## config.mk

```make
export PLATFORM = ihp-sg13g2
export DESIGN_NAME = pf_mem_arbiter
export DESIGN_NICKNAME = d
export VERILOG_FILES = /design/src/rtl/pf_mem_arbiter.sv
export SDC_FILE = /design/constraint.sdc
export NUM_CORES = 1
export LEC_CHECK = 0
export ABC_AREA = 1
export ABC_CLOCK_PERIOD_IN_PS = 1210
export BUFFER_PORTS_ARGS = -buffer_cell sg13g2_buf_1
export CAP_MARGIN = 20
export CORE_AREA = 20 20 459 462
export DETAILED_ROUTE_END_ITERATION = 6
export DIE_AREA = 0 0 479 482
export MAX_ROUTING_LAYER = Metal4
export PLACE_DENSITY = 0.47
export SETUP_SLACK_MARGIN = 0.1
export SLEW_MARGIN = 20
export SYNTH_ARGS = -nofsm -noshare
export SYNTH_HDL_FRONTEND = slang
export SYNTH_SLANG_ARGS = --single-unit
```

## constraint.sdc

```tcl
create_clock -name clk -period 1.21 [get_ports clk]
set_input_delay 0.242 -clock clk [delete_from_list [all_inputs] [get_ports clk]]
set_output_delay 0.242 -clock clk [all_outputs]
set_load 0.02 [all_outputs]
```

## src/rtl/pf_mem_arbiter.sv

```systemverilog
`default_nettype none
// ============================================================================
// Module   : pf_mem_arbiter
// Purpose  : Arbitrates demand-miss and prefetch cacheline requests onto a
//            single 256-bit physical-memory port, with prefetch anti-starvation.
// Revision : 1.0 - initial release
// ============================================================================
module pf_mem_arbiter #(
   parameter int PF_STARVE_LIMIT = 4
) (
   input  logic         clk,
   input  logic         rst,
   // demand (cache) port
   input  logic         mem_read,
   input  logic         mem_write,
   input  logic [31:0]  mem_address,
   input  logic [255:0] mem_wdata,
   output logic [255:0] mem_rdata,
   output logic         mem_resp,
   // prefetcher port
   input  logic         pf_read,
   input  logic [31:0]  pf_address,
   output logic [255:0] pf_rdata,
   output logic         pf_resp,
   // physical memory port
   output logic         pmem_read,
   output logic         pmem_write,
   output logic [31:0]  pmem_address,
   output logic [255:0] pmem_wdata,
   input  logic [255:0] pmem_rdata,
   input  logic         pmem_resp
);

   localparam int c_CNT_W = $clog2(PF_STARVE_LIMIT + 1);
   localparam logic [c_CNT_W-1:0] c_LIMIT = c_CNT_W'(PF_STARVE_LIMIT);

   typedef enum logic [1:0] {
      S_IDLE     = 2'd0,
      S_DEMAND   = 2'd1,
      S_PREFETCH = 2'd2,
      S_DONE     = 2'd3
   } state_t;

   state_t               r_state;
   logic [c_CNT_W-1:0]   r_starve_cnt;

   logic w_dem_req;
   logic w_pf_wins;

   assign w_dem_req = mem_read | mem_write;
   assign w_pf_wins = pf_read && (r_starve_cnt == c_LIMIT);

   assign mem_rdata = pmem_rdata;
   assign pf_rdata  = pmem_rdata;
   assign mem_resp  = pmem_resp && (r_state == S_DEMAND);
   assign pf_resp   = pmem_resp && (r_state == S_PREFETCH);

   always_ff @(posedge clk) begin
      if (rst) begin
         r_state      <= S_IDLE;
         r_starve_cnt <= '0;
         pmem_read    <= 1'b0;
         pmem_write   <= 1'b0;
         pmem_address <= '0;
         pmem_wdata   <= '0;
      end else begin
         case (r_state)
            S_IDLE: begin
               if (w_dem_req && !w_pf_wins) begin
                  r_state      <= S_DEMAND;
                  pmem_address <= mem_address;
                  pmem_read    <= mem_read;
                  pmem_write   <= mem_write;
                  if (mem_write) begin
                     pmem_wdata <= mem_wdata;
                  end
                  // Counter is below the limit here whenever pf_read is high, so no wrap.
                  if (pf_read) begin
                     r_starve_cnt <= r_starve_cnt + 1'b1;
                  end else begin
                     r_starve_cnt <= '0;
                  end
               end else if (pf_read) begin
                  r_state      <= S_PREFETCH;
                  pmem_address <= pf_address;
                  pmem_read    <= 1'b1;
                  pmem_write   <= 1'b0;
                  r_starve_cnt <= '0;
               end else begin
                  r_starve_cnt <= '0;
               end
            end
            S_DEMAND, S_PREFETCH: begin
               if (pmem_resp) begin
                  pmem_read  <= 1'b0;
                  pmem_write <= 1'b0;
                  r_state    <= S_DONE;
               end
            end
            S_DONE: begin
               r_state <= S_IDLE;
            end
            default: begin
               r_state <= S_IDLE;
            end
         endcase
      end
   end

endmodule
`default_nettype wire

```

==> metrics.txt, run 1 <==
Initial Utilization=0.160; WP buf/inv=7; worst endpoint required time=~1.4 ns; share of cells above drive strength 1=0.350; global-route wire length before repair=164000 microns; top area cells in the synthesized netlist=dfrbpq_1 (47%), buf_1 (13%), nor3_2 (13%); highest metal used=Metal4; DR WL/cell=50.2 microns; vias post-DR=13200; max-fanout violation count=0; crit path cell chain=nand2_2 -> inv_2 -> nand2_2 -> nand3_1 -> buf_4 -> buf_16 -> buf_16 -> buf_16 -> buf_16 -> buf_16 -> nor2_1 -> nor3_2; unrepaired setup endpoints after global routing=yes; Max Slew Vio Count=0; total I/O pin count=1386; Die Span Y=482 microns; # Taps=0; WL Metal4=1870 microns; Die Area=231000 sq um; Placed Cells=roughly 2500; number of distinct library cells after synthesis=22; Port-buffer cells=617; Yosys top cell by area=dfrbpq_1; Crit-path slowest cell=dfrbpq_2; htree depth=3; Final nets=3127; status=finished, final reports clean; Inserted Clock Buffers=47; syn avg cell area=16.0 sq um; Die W=about 480 microns; CTS tree=built; critical path arrival=approximately 1.4 ns; overall routing resource usage=0.0964; # DRC=0; row cnt=between 100 and 150; warnings from Yosys=1; Mapped Area=30800 sq um; CP delay by family, top=buffers and inverters; worst slew pin tran=0.271 ns; P&R area growth vs syn=32.7%; fin util=0.213; CTS Hold Bufs=0; drt first pass iters=4; Worst slew margin=0.892; WL Metal2=slightly above 50000 microns; Main synth FF type=dfrbpq_1; gp weighted congestion=0.773; final wirelength=128000 microns; CP startpoint kind=flip-flop; CTS max path bufs=3; PwrDens=915 nW/um^2; peak supply drop=approximately 12000 uV; Pleak=a little under 10000 nW; vias in the first global route=15100; share of the synthesized area in the top cell type=0.469; Setup Viol. Count Final=0; clk_skew=0.0157 ns; core box area=192000 sq um; GRT overflow=0; minimum clock period=1.19 ns; max incr delay on CP=~0.18 ns; crit path kind=reg -> reg; HP Class=in -> reg; fin crit share=0.980; 1st-iter DRT viols=between 400 and 500; Final Hold Viols=0; commonest cells in the synthesized netlist=buf_1 (547), nor2_1 (346), dfrbpq_1 (295), nor3_2 (240), nor2_2 (202); most common cell in the synthesized netlist=buf_1; critical path fanouts, max=8; clock slew at reported path FFs=0.03 ns; Num Clock Sinks=295; Highest Clock Rate=844 MHz; synthesized flop and latch total=295; Clk Latency, worst-skew pair=0.30 ns; max_cap viols=0; initial antenna violation count=7; clk root buf=buf_16; Post-DRT Antenna Nets=0; Worst Setup End Kind=flip-flop; largest net degree at the start of global routing=9; post-synthesis cell count=approximately 1900; Metal3 wire length=75800 microns; dpl hpwl=112000 microns; fin cells=about 2600; register area share after synthesis=0.469; DR vias/cell=5.17; CP dominant cell by count=buf_16; # fillers=between 10000 and 15000
## registers in the layout (all words and copies together) (netlist names)
| name | flops |
|---|---|
| pmem_write | 1 |
| pmem_read | 1 |
| pmem_address | 32 |
| r_state | 2 |
| r_starve_cnt | 3 |
| pmem_wdata | 256 |
## layer usage
layer | GRT usage | vias up
Metal1 | - | 6792
Metal2 | 0.121 | 6206
Metal3 | 0.150 | 215
Metal4 | 0.00417 | 0
Metal5 | - | -
## final cells by class
type                            count  area, sq um  share of cell area
Sequential cell                   295        14500               0.353
Inverter                           10         61.7             0.00151
Clock inverter                      3         16.3            0.000399
Antenna cell                        7         38.1            0.000931
Timing Repair Buffer              895        10900               0.266
Clock buffer                       50         2270              0.0554
Tie cell                          295         2140              0.0523
Multi-Input combinational cell   1001        11000               0.270
## worst paths after layout
kind / start / endpoint / slack (ns) / depth (start not counted)
max: r_starve_cnt[2] / pmem_wdata[53] / 0.02 / 12
min: mem_wdata[98] / pmem_wdata[98] / 0.13 / 3
max reg2reg: r_starve_cnt[2] / pmem_wdata[53] / 0.02 / 12
min reg2reg: pmem_wdata[76] / pmem_wdata[76] / 0.30 / 2
## timing repair
item,in CTS,in global routing
pin swaps,60,55
setup buffers,30,15
resized for setup,280,126
endpoints found under the setup margin,277,299
## cells by family after synthesis
family | synth area share
compound gates | 0.0121
xor+xnor | 0.000942
buf+inv | 0.194
flops | 0.469
other cells | 0.000235
simple gates | 0.324
## cell usage in the layout (no fill, tap or decap), drive strengths merged
master	n
buf	945
nor2	548
tiehi	295
dfrbpq	295
nor3	260
nand2	108
o21ai	33
nor2b	32
inv	13
nand3	8
a21oi	8
antennanp	7
xor2	2
nand2b	1
nand3b	1
## report_power, final
| part | internal [mW] | switching (mW) | total, mW |
|---|---|---|---|
| Combinational | 5.57 | 5.94 | 11.5 |
| Sequential | 15.7 | 0.804 | 16.5 |
| Clock | 6.02 | 3.36 | 9.39 |
## metrics by stage
| stage | hold slack (ns) | setup slack (ns) | instance area, sq um | setup TNS, ns | power [mW] |
|---|---|---|---|---|---|
| 2_1_floorplan | 0.307 | 0.135 | 33000 | 0 | 23.1 |
| 3_3_place_gp | 0.295 | -0.427 | 34700 | -86.47 | 25.7 |
| 4_1_cts | 0.0238 | -0.0504 | 39900 | -3.86 | 37.3 |
| 3_5_place_dp | 0.296 | -0.462 | 34700 | -72.41 | 25.7 |
| 6_report | 0.133 | 0.0247 | 40900 | 0 | 37.4 |
| 5_1_grt | 0.0311 | -0.103 | 40900 | -14.61 | 39.2 |
## worst register-to-register path, delay by kind of cell (launching register included)
kind          cells  stage delay (ns)
buf+inv           7             0.56
simple gates      5             0.31
flops             1             0.18
Power figures use the tool's default switching activity.
==> run 2: changes to the inputs <==
- CORE_AREA: 20 20 459 462 -> 17 17 456 459
- DIE_AREA: 0 0 479 482 -> 0 0 473 476
==> run 2 against run 1 <==
Against the previous run: largest cell class unchanged; wire length shrank 1.9%; global-route usage is essentially flat; first-iteration DRC count grew 0.41%; the run now ends with setup timing unresolved; die area shrank 2.5%; sequential power is essentially flat; fmax shrank 7.2%; critical path depth grew 2; cell count grew 1.7%; non-clock buffer count grew 25; clock power shrank 0.5%; highest routed layer unchanged; final area grew 4.4%; worst setup slack lost 0.092 ns.
==> metrics.txt, run 2 (synthesis results as in run 1) <==
max-fanout violation count=0; Die Area=between 200000 and 250000 sq um; fin worst setup slack=-0.0669 ns; Crit-path slowest cell=dfrbpq_2; CP startpoint kind=flip-flop; Port-buffer cells=617; unrepaired setup endpoints after global routing=yes; Die Span Y=476 microns; DR WL/cell=48.4 microns; overall routing resource usage=0.0959; Final Hold Viols=0; max incr delay on CP=roughly 0.19 ns; most frequent cells in the layout=buf_1 (699), nor2_2 (426), tiehi (295), dfrbpq_1 (291), nor3_2 (247); hold path depth=3; fin util=0.222; CTS Hold Bufs=0; critical path fanouts, max=8; Post-DRT Antenna Nets=0; Inserted Clock Buffers=47; worst endpoint required time=1.37 ns; clk_skew=0.0142 ns; # Taps=0; Worst Setup End Kind=flip-flop; final wirelength=around 130000 microns; Placed Cells=2463; clock slew at reported path FFs=0.03 ns; Final nets=approximately 3200; GRT overflow=0; # DRC=0; CTS max path bufs=3; row cnt=about 120; Clk Latency, worst-skew pair=approximately 0.29 ns; drt first pass iters=4; Highest Clock Rate=783 MHz; Reg-to-Reg End=pmem_wdata[17]; Num Clock Sinks=295; total I/O pin count=around 1400; dpl hpwl=109000 microns; number of flip-flops in the largest register=~260; Setup Viol. Count Final=36; PwrDens=909 nW/um^2; P&R area growth vs syn=38.6%; worst slew pin tran=0.278 ns; DR vias/cell=roughly 5.2; CP dominant cell by count=buf_16; clk root buf=buf_16; Worst R2R Start=r_starve_cnt[0]; Max Slew Vio Count=0; vias post-DR=roughly 13000; Pleak=9690 nW; Initial Utilization=0.160; share of cells above drive strength 1=0.390; CP startpoint=r_starve_cnt[0]; Worst slew margin=0.889; peak supply drop=18400 uV; violations in the final reports=setup timing; vias in the first global route=15300; CTS tree=built; biggest regs=pmem_wdata x256, pmem_address x32, r_starve_cnt x3; flop-to-flop setup slack=-0.07 ns; HP Start=mem_wdata[15]; gp weighted congestion=0.770; pre-CTS setup slack=-0.410 ns; commonest non-fill, non-tap cell in the layout=buf_1; max_cap viols=0; core box area=192000 sq um; status=finished, violations left; fin crit share=1.06; initial antenna violation count=28; hold-critical path endpoint=pmem_wdata[15]; largest reg by FF count=pmem_wdata; crit path kind=reg -> reg; HP Class=in -> reg; critical path arrival=approximately 1.4 ns; crit path cell chain=nor2_2 -> nand2_2 -> buf_2 -> nand2_2 -> nor2_2 -> buf_8 -> buf_16 -> buf_16 -> buf_16 -> buf_16 -> buf_16 -> buf_16 -> nor2_2 -> nor3_2; minimum clock period=1.28 ns; fin cells=2599; total negative setup slack=-1.48 ns; largest net degree at the start of global routing=9; htree depth=3; Die W=around 470 microns; 1st-iter DRT viols=slightly below 500; worst-case reg-to-reg path depth=14; global-route wire length before repair=163000 microns
==> run 2: changes by cell type in the layout (fill, tap and decap cells not counted), moves of 20 or more <==
cell,previous run,this run
antennanp,7,27
buf_1,670,699
buf_16,124,163
buf_2,54,31
buf_8,85,65
nand2_1,95,72
nand2_2,13,36
nor2_1,211,122
nor2_2,337,426
==> run 2: worst max-delay path, delay by kind of cell (launching register included) <==
| kind | cells | cell delay (ns) |
|---|---|---|
| buffers and inverters | 8 | 0.64 |
| AND/OR/NAND/NOR | 6 | 0.30 |
| flip-flops | 1 | 0.19 |
==> run 2: final cells by class <==
type | instances | area (sq um)
antenna | 27 | 147
sequential | 295 | 14500
multi-input combinational | 1001 | 11400
fill | 13400 | 150000
clock buffer | 51 | 2290
inverter | 10 | 87.1
timing repair buffer | 920 | 12200
tie | 295 | 2140
==> run 2: worst max-delay path by stage <==
stage / end / depth (start not counted) / slack [ns]
6_report: pmem_wdata[17] / 14 / -0.07
5_1_grt: pmem_wdata[46] / 15 / -0.15
4_1_cts: pf_resp / 5 / -0.09
3_5_place_dp: pmem_wdata[17] / 13 / -0.41
3_3_place_gp: pmem_wdata[93] / 11 / -0.24
2_1_floorplan: pmem_wdata[173] / 9 / 0.13
==> run 2: routing by layer <==
| metal | GRT usage | wire length [microns] |
|---|---|---|
| Metal2 | 0.121 | 50000 |
| Metal5 | - | 0 |
| Metal3 | 0.150 | 73700 |
| Metal4 | 0.00479 | 2030 |
==> run 2: repair_timing <==
item | 4_1_cts | 5_1_grt
setup buffers | 43 | 15
resized for setup | 442 | 151
hold endpoints to repair | 0 | 0
endpoints found under the setup margin | 253 | 294
pin swaps | 72 | 84
==> run 2: report_power, final <==
group | switching [mW] | internal [mW]
combinational | 6.14 | 6.77
sequential | 0.828 | 15.7
clock | 3.26 | 6.07
==> run 2: through the flow <==
| stage | hold WS, ns | power (mW) | instance area (sq um) |
|---|---|---|---|
| final | 0.136 | 38.8 | 42700 |
| after global routing | 0.0343 | 40.5 | 42700 |
| after CTS | 0.0280 | 38.1 | 41400 |
| after detailed placement | 0.296 | 25.4 | 34700 |
| after global placement | 0.295 | 25.4 | 34700 |
| after floorplan | 0.307 | 23.1 | 33000 |
==> run 3: changes to the inputs <==
- ABC_AREA: 1 -> default
- CORE_AREA: 17 17 456 459 -> 17 17 463 466
- DIE_AREA: 0 0 473 476 -> 0 0 480 483
- PLACE_DENSITY: 0.47 -> 0.45
==> run 3 against run 2 <==
Against the previous run: the flow still finishes with violations (setup timing); clock-buffer cell count is 2 lower; clock power down 1%; register-to-register slack about the same; critical endpoint is now pmem_address[17].
==> metrics.txt, run 3 <==
most common cell in the synthesized netlist=buf_1; Pleak=10100 nW; commonest cells in the synthesized netlist=buf_1 (554), dfrbpq_1 (295), a21oi_1 (293), o21ai_1 (263), nand3_1 (258); PwrDens=755 nW/um^2; pre-CTS setup slack=-0.534 ns; Inserted Diodes=0; Post-DRT Antenna Nets=0; number of flip-flops in the largest register=256; fin worst setup slack=-0.0680 ns; Clk pwr share=0.295; post-synthesis cell count=1921; Final Hold Viols=0; clk root buf=buf_16; largest net degree at the start of global routing=9; row cnt=118; total negative setup slack=-0.568 ns; warnings from Yosys=1; htree depth=3; final wirelength=129000 microns; Worst Setup End Kind=flip-flop; synthesized flop and latch total=295; Die W=480 microns; Port-buffer cells=617; total I/O pin count=1386; switching power=7.30 mW; # Taps=0; Max Slew Vio Count=0; WL Metal4=691 microns; gp weighted congestion=0.779; P&R area growth vs syn=41.4%; clk_skew=~0.0098 ns; initial antenna violation count=0; top area cells in the synthesized netlist=dfrbpq_1 (49%), buf_1 (14%), a21oi_1 (9.1%); Metal3 wire length=77900 microns; HP Class=in -> reg; biggest regs=pmem_wdata x256, pmem_address x32, r_starve_cnt x3; most frequent cells in the layout=buf_1 (762), tiehi (295), dfrbpq_1 (291), a21oi_1 (273), o21ai_1 (263); Inserted Clock Buffers=46; Combinational Power Share=0.230; WL Metal2=50200 microns; largest reg by FF count=pmem_wdata; drt first pass iters=6; unrepaired setup endpoints after global routing=yes; minimum clock period=1.28 ns; fin crit share=1.06; CTS Hold Bufs=0; number of distinct library cells after synthesis=25; dpl hpwl=roughly 110000 microns; CP startpoint kind=flip-flop; max_cap viols=0; Clk Latency, worst-skew pair=between 0.2 and 0.3 ns; crit path kind=reg -> reg; status=finished, violations left; 1st-iter DRT viols=715; Die Area=232000 sq um; Switching Share=0.234; Internal Power=about 24 mW; Num Clock Sinks=about 300; DR WL/cell=48.9 microns; share of the synthesized area in the top cell type=0.493; Worst slew margin=0.906; Mapped Area=29300 sq um; share of cells above drive strength 1=0.143; Initial Utilization=0.147; critical path fanouts, max=7; CTS tree=built; worst endpoint required time=1.34 ns; register area share after synthesis=0.493; syn avg cell area=around 15 sq um; Design Area, Final=41400 sq um; DR vias/cell=around 5.8; core box area=199000 sq um; violations in the final reports=setup timing; Main synth FF type=dfrbpq_1; max-fanout violation count=0; Yosys top cell by area=dfrbpq_1; Die Span Y=~480 microns; DP Area=34200 sq um; commonest non-fill, non-tap cell in the layout=buf_1; peak supply drop=21000 uV; vias post-DR=15200; clock slew at reported path FFs=roughly 0.030 ns; vias in the first global route=16700; CTS max path bufs=3; Highest Clock Rate=782 MHz; worst slew pin tran=0.236 ns; GRT overflow=0; Setup Viol. Count Final=28; global-route wire length before repair=169000 microns; Final nets=3216; overall routing resource usage=0.0943; sequential power share=0.474; flop-to-flop setup slack=-0.07 ns; # DRC=0; critical path arrival=1.40 ns
run 3: changes by cell type in the layout (fill, tap and decap cells not counted), moves of 31 or more:
cell / change
nand3_1: +250
nand2_1: -46
nor3_2: -247
nor2_2: -423
inv_1: +31
a221oi_1: +34
buf_2: +31
buf_1: +63
a21oi_1: +267
nor2_1: -118
o21ai_1: +230
run 3: cells by family (layout without fill, tap and decap cells):
| kind of cell | Yosys count | count (layout) | synth area share |
|---|---|---|---|
| AOI/OAI and AO/OA | 594 | 594 | 0.191 |
| buffers and inverters | 716 | 1137 | 0.220 |
| DFF | 295 | 295 | 0.493 |
| other | 1 | 295 | 0.000248 |
| and+or+nand+nor | 315 | 315 | 0.0955 |
run 3: per-stage QoR:
| stage | cells | hold WS (ns) | util | total power [mW] |
|---|---|---|---|---|
| 6_report | 2636 | 0.127 | 0.208 | 31.3 |
| 4_1_cts | 2599 | 0.0316 | 0.193 | 30.2 |
| 3_5_place_dp | 2516 | 0.294 | 0.172 | 20.3 |
| 3_3_place_gp | 2509 | 0.291 | 0.172 | 20.3 |
| 2_1_floorplan | 2215 | 0.307 | - | 18.4 |
| 5_1_grt | 2636 | 0.0639 | 0.208 | 32.4 |
run 3: area by class of cell:
class / instances / area, sq um
Timing Repair Buffer: 1050 / 13800
Sequential cell: 295 / 14500
Multi-Input combinational cell: 909 / 8540
Inverter: 37 / 203
Tie cell: 295 / 2140
Clock inverter: 1 / 5.44
Clock buffer: 49 / 2220
Fill cell: 14000 / 157000
run 3: critical path, stage by stage (launching register included):
cell      delay [ns]
dfrbpq_2        0.18
buf_1           0.07
buf_2           0.07
nor2_2          0.08
buf_8           0.10
o21ai_1         0.09
buf_8           0.12
buf_16          0.09
buf_16          0.08
buf_8           0.07
a221oi_1        0.16
run 3: final timing paths:
| kind | depth (start not counted) | end | startpoint |
|---|---|---|---|
| hold / removal | 3 | pmem_address[24] | pf_address[24] |
| setup reg to reg | 10 | pmem_address[17] | r_state[0] |
| setup / recovery | 10 | pmem_address[17] | r_state[0] |
| hold reg to reg | 2 | pmem_wdata[239] | pmem_wdata[239] |
run 3: power groups by stage:
stage	Clock (mW)	Sequential, mW	Combinational, mW
floorplan	0	15.4	3.09
global placement	0	14.9	5.40
detailed placement	0	14.9	5.39
CTS	9.37	14.8	6.02
global route	9.75	14.9	7.77
finish	9.23	14.8	7.20
run 3: layer usage:
layer / up-vias / track usage / share of wire
Metal1: 7493 / - / -
Metal2: 7531 / 0.118 / 0.39
Metal3: 148 / 0.152 / 0.60
Metal4: 0 / 0.000177 / 0.0054
Metal5: - / - / 0
run 3: timing repair:
action,in CTS,in global routing
setup buffers,34,38
gates resized for setup,167,224
pin swaps,132,305
endpoints found under the setup margin,283,297
cloned,0,0
hold endpoints to repair,0,0
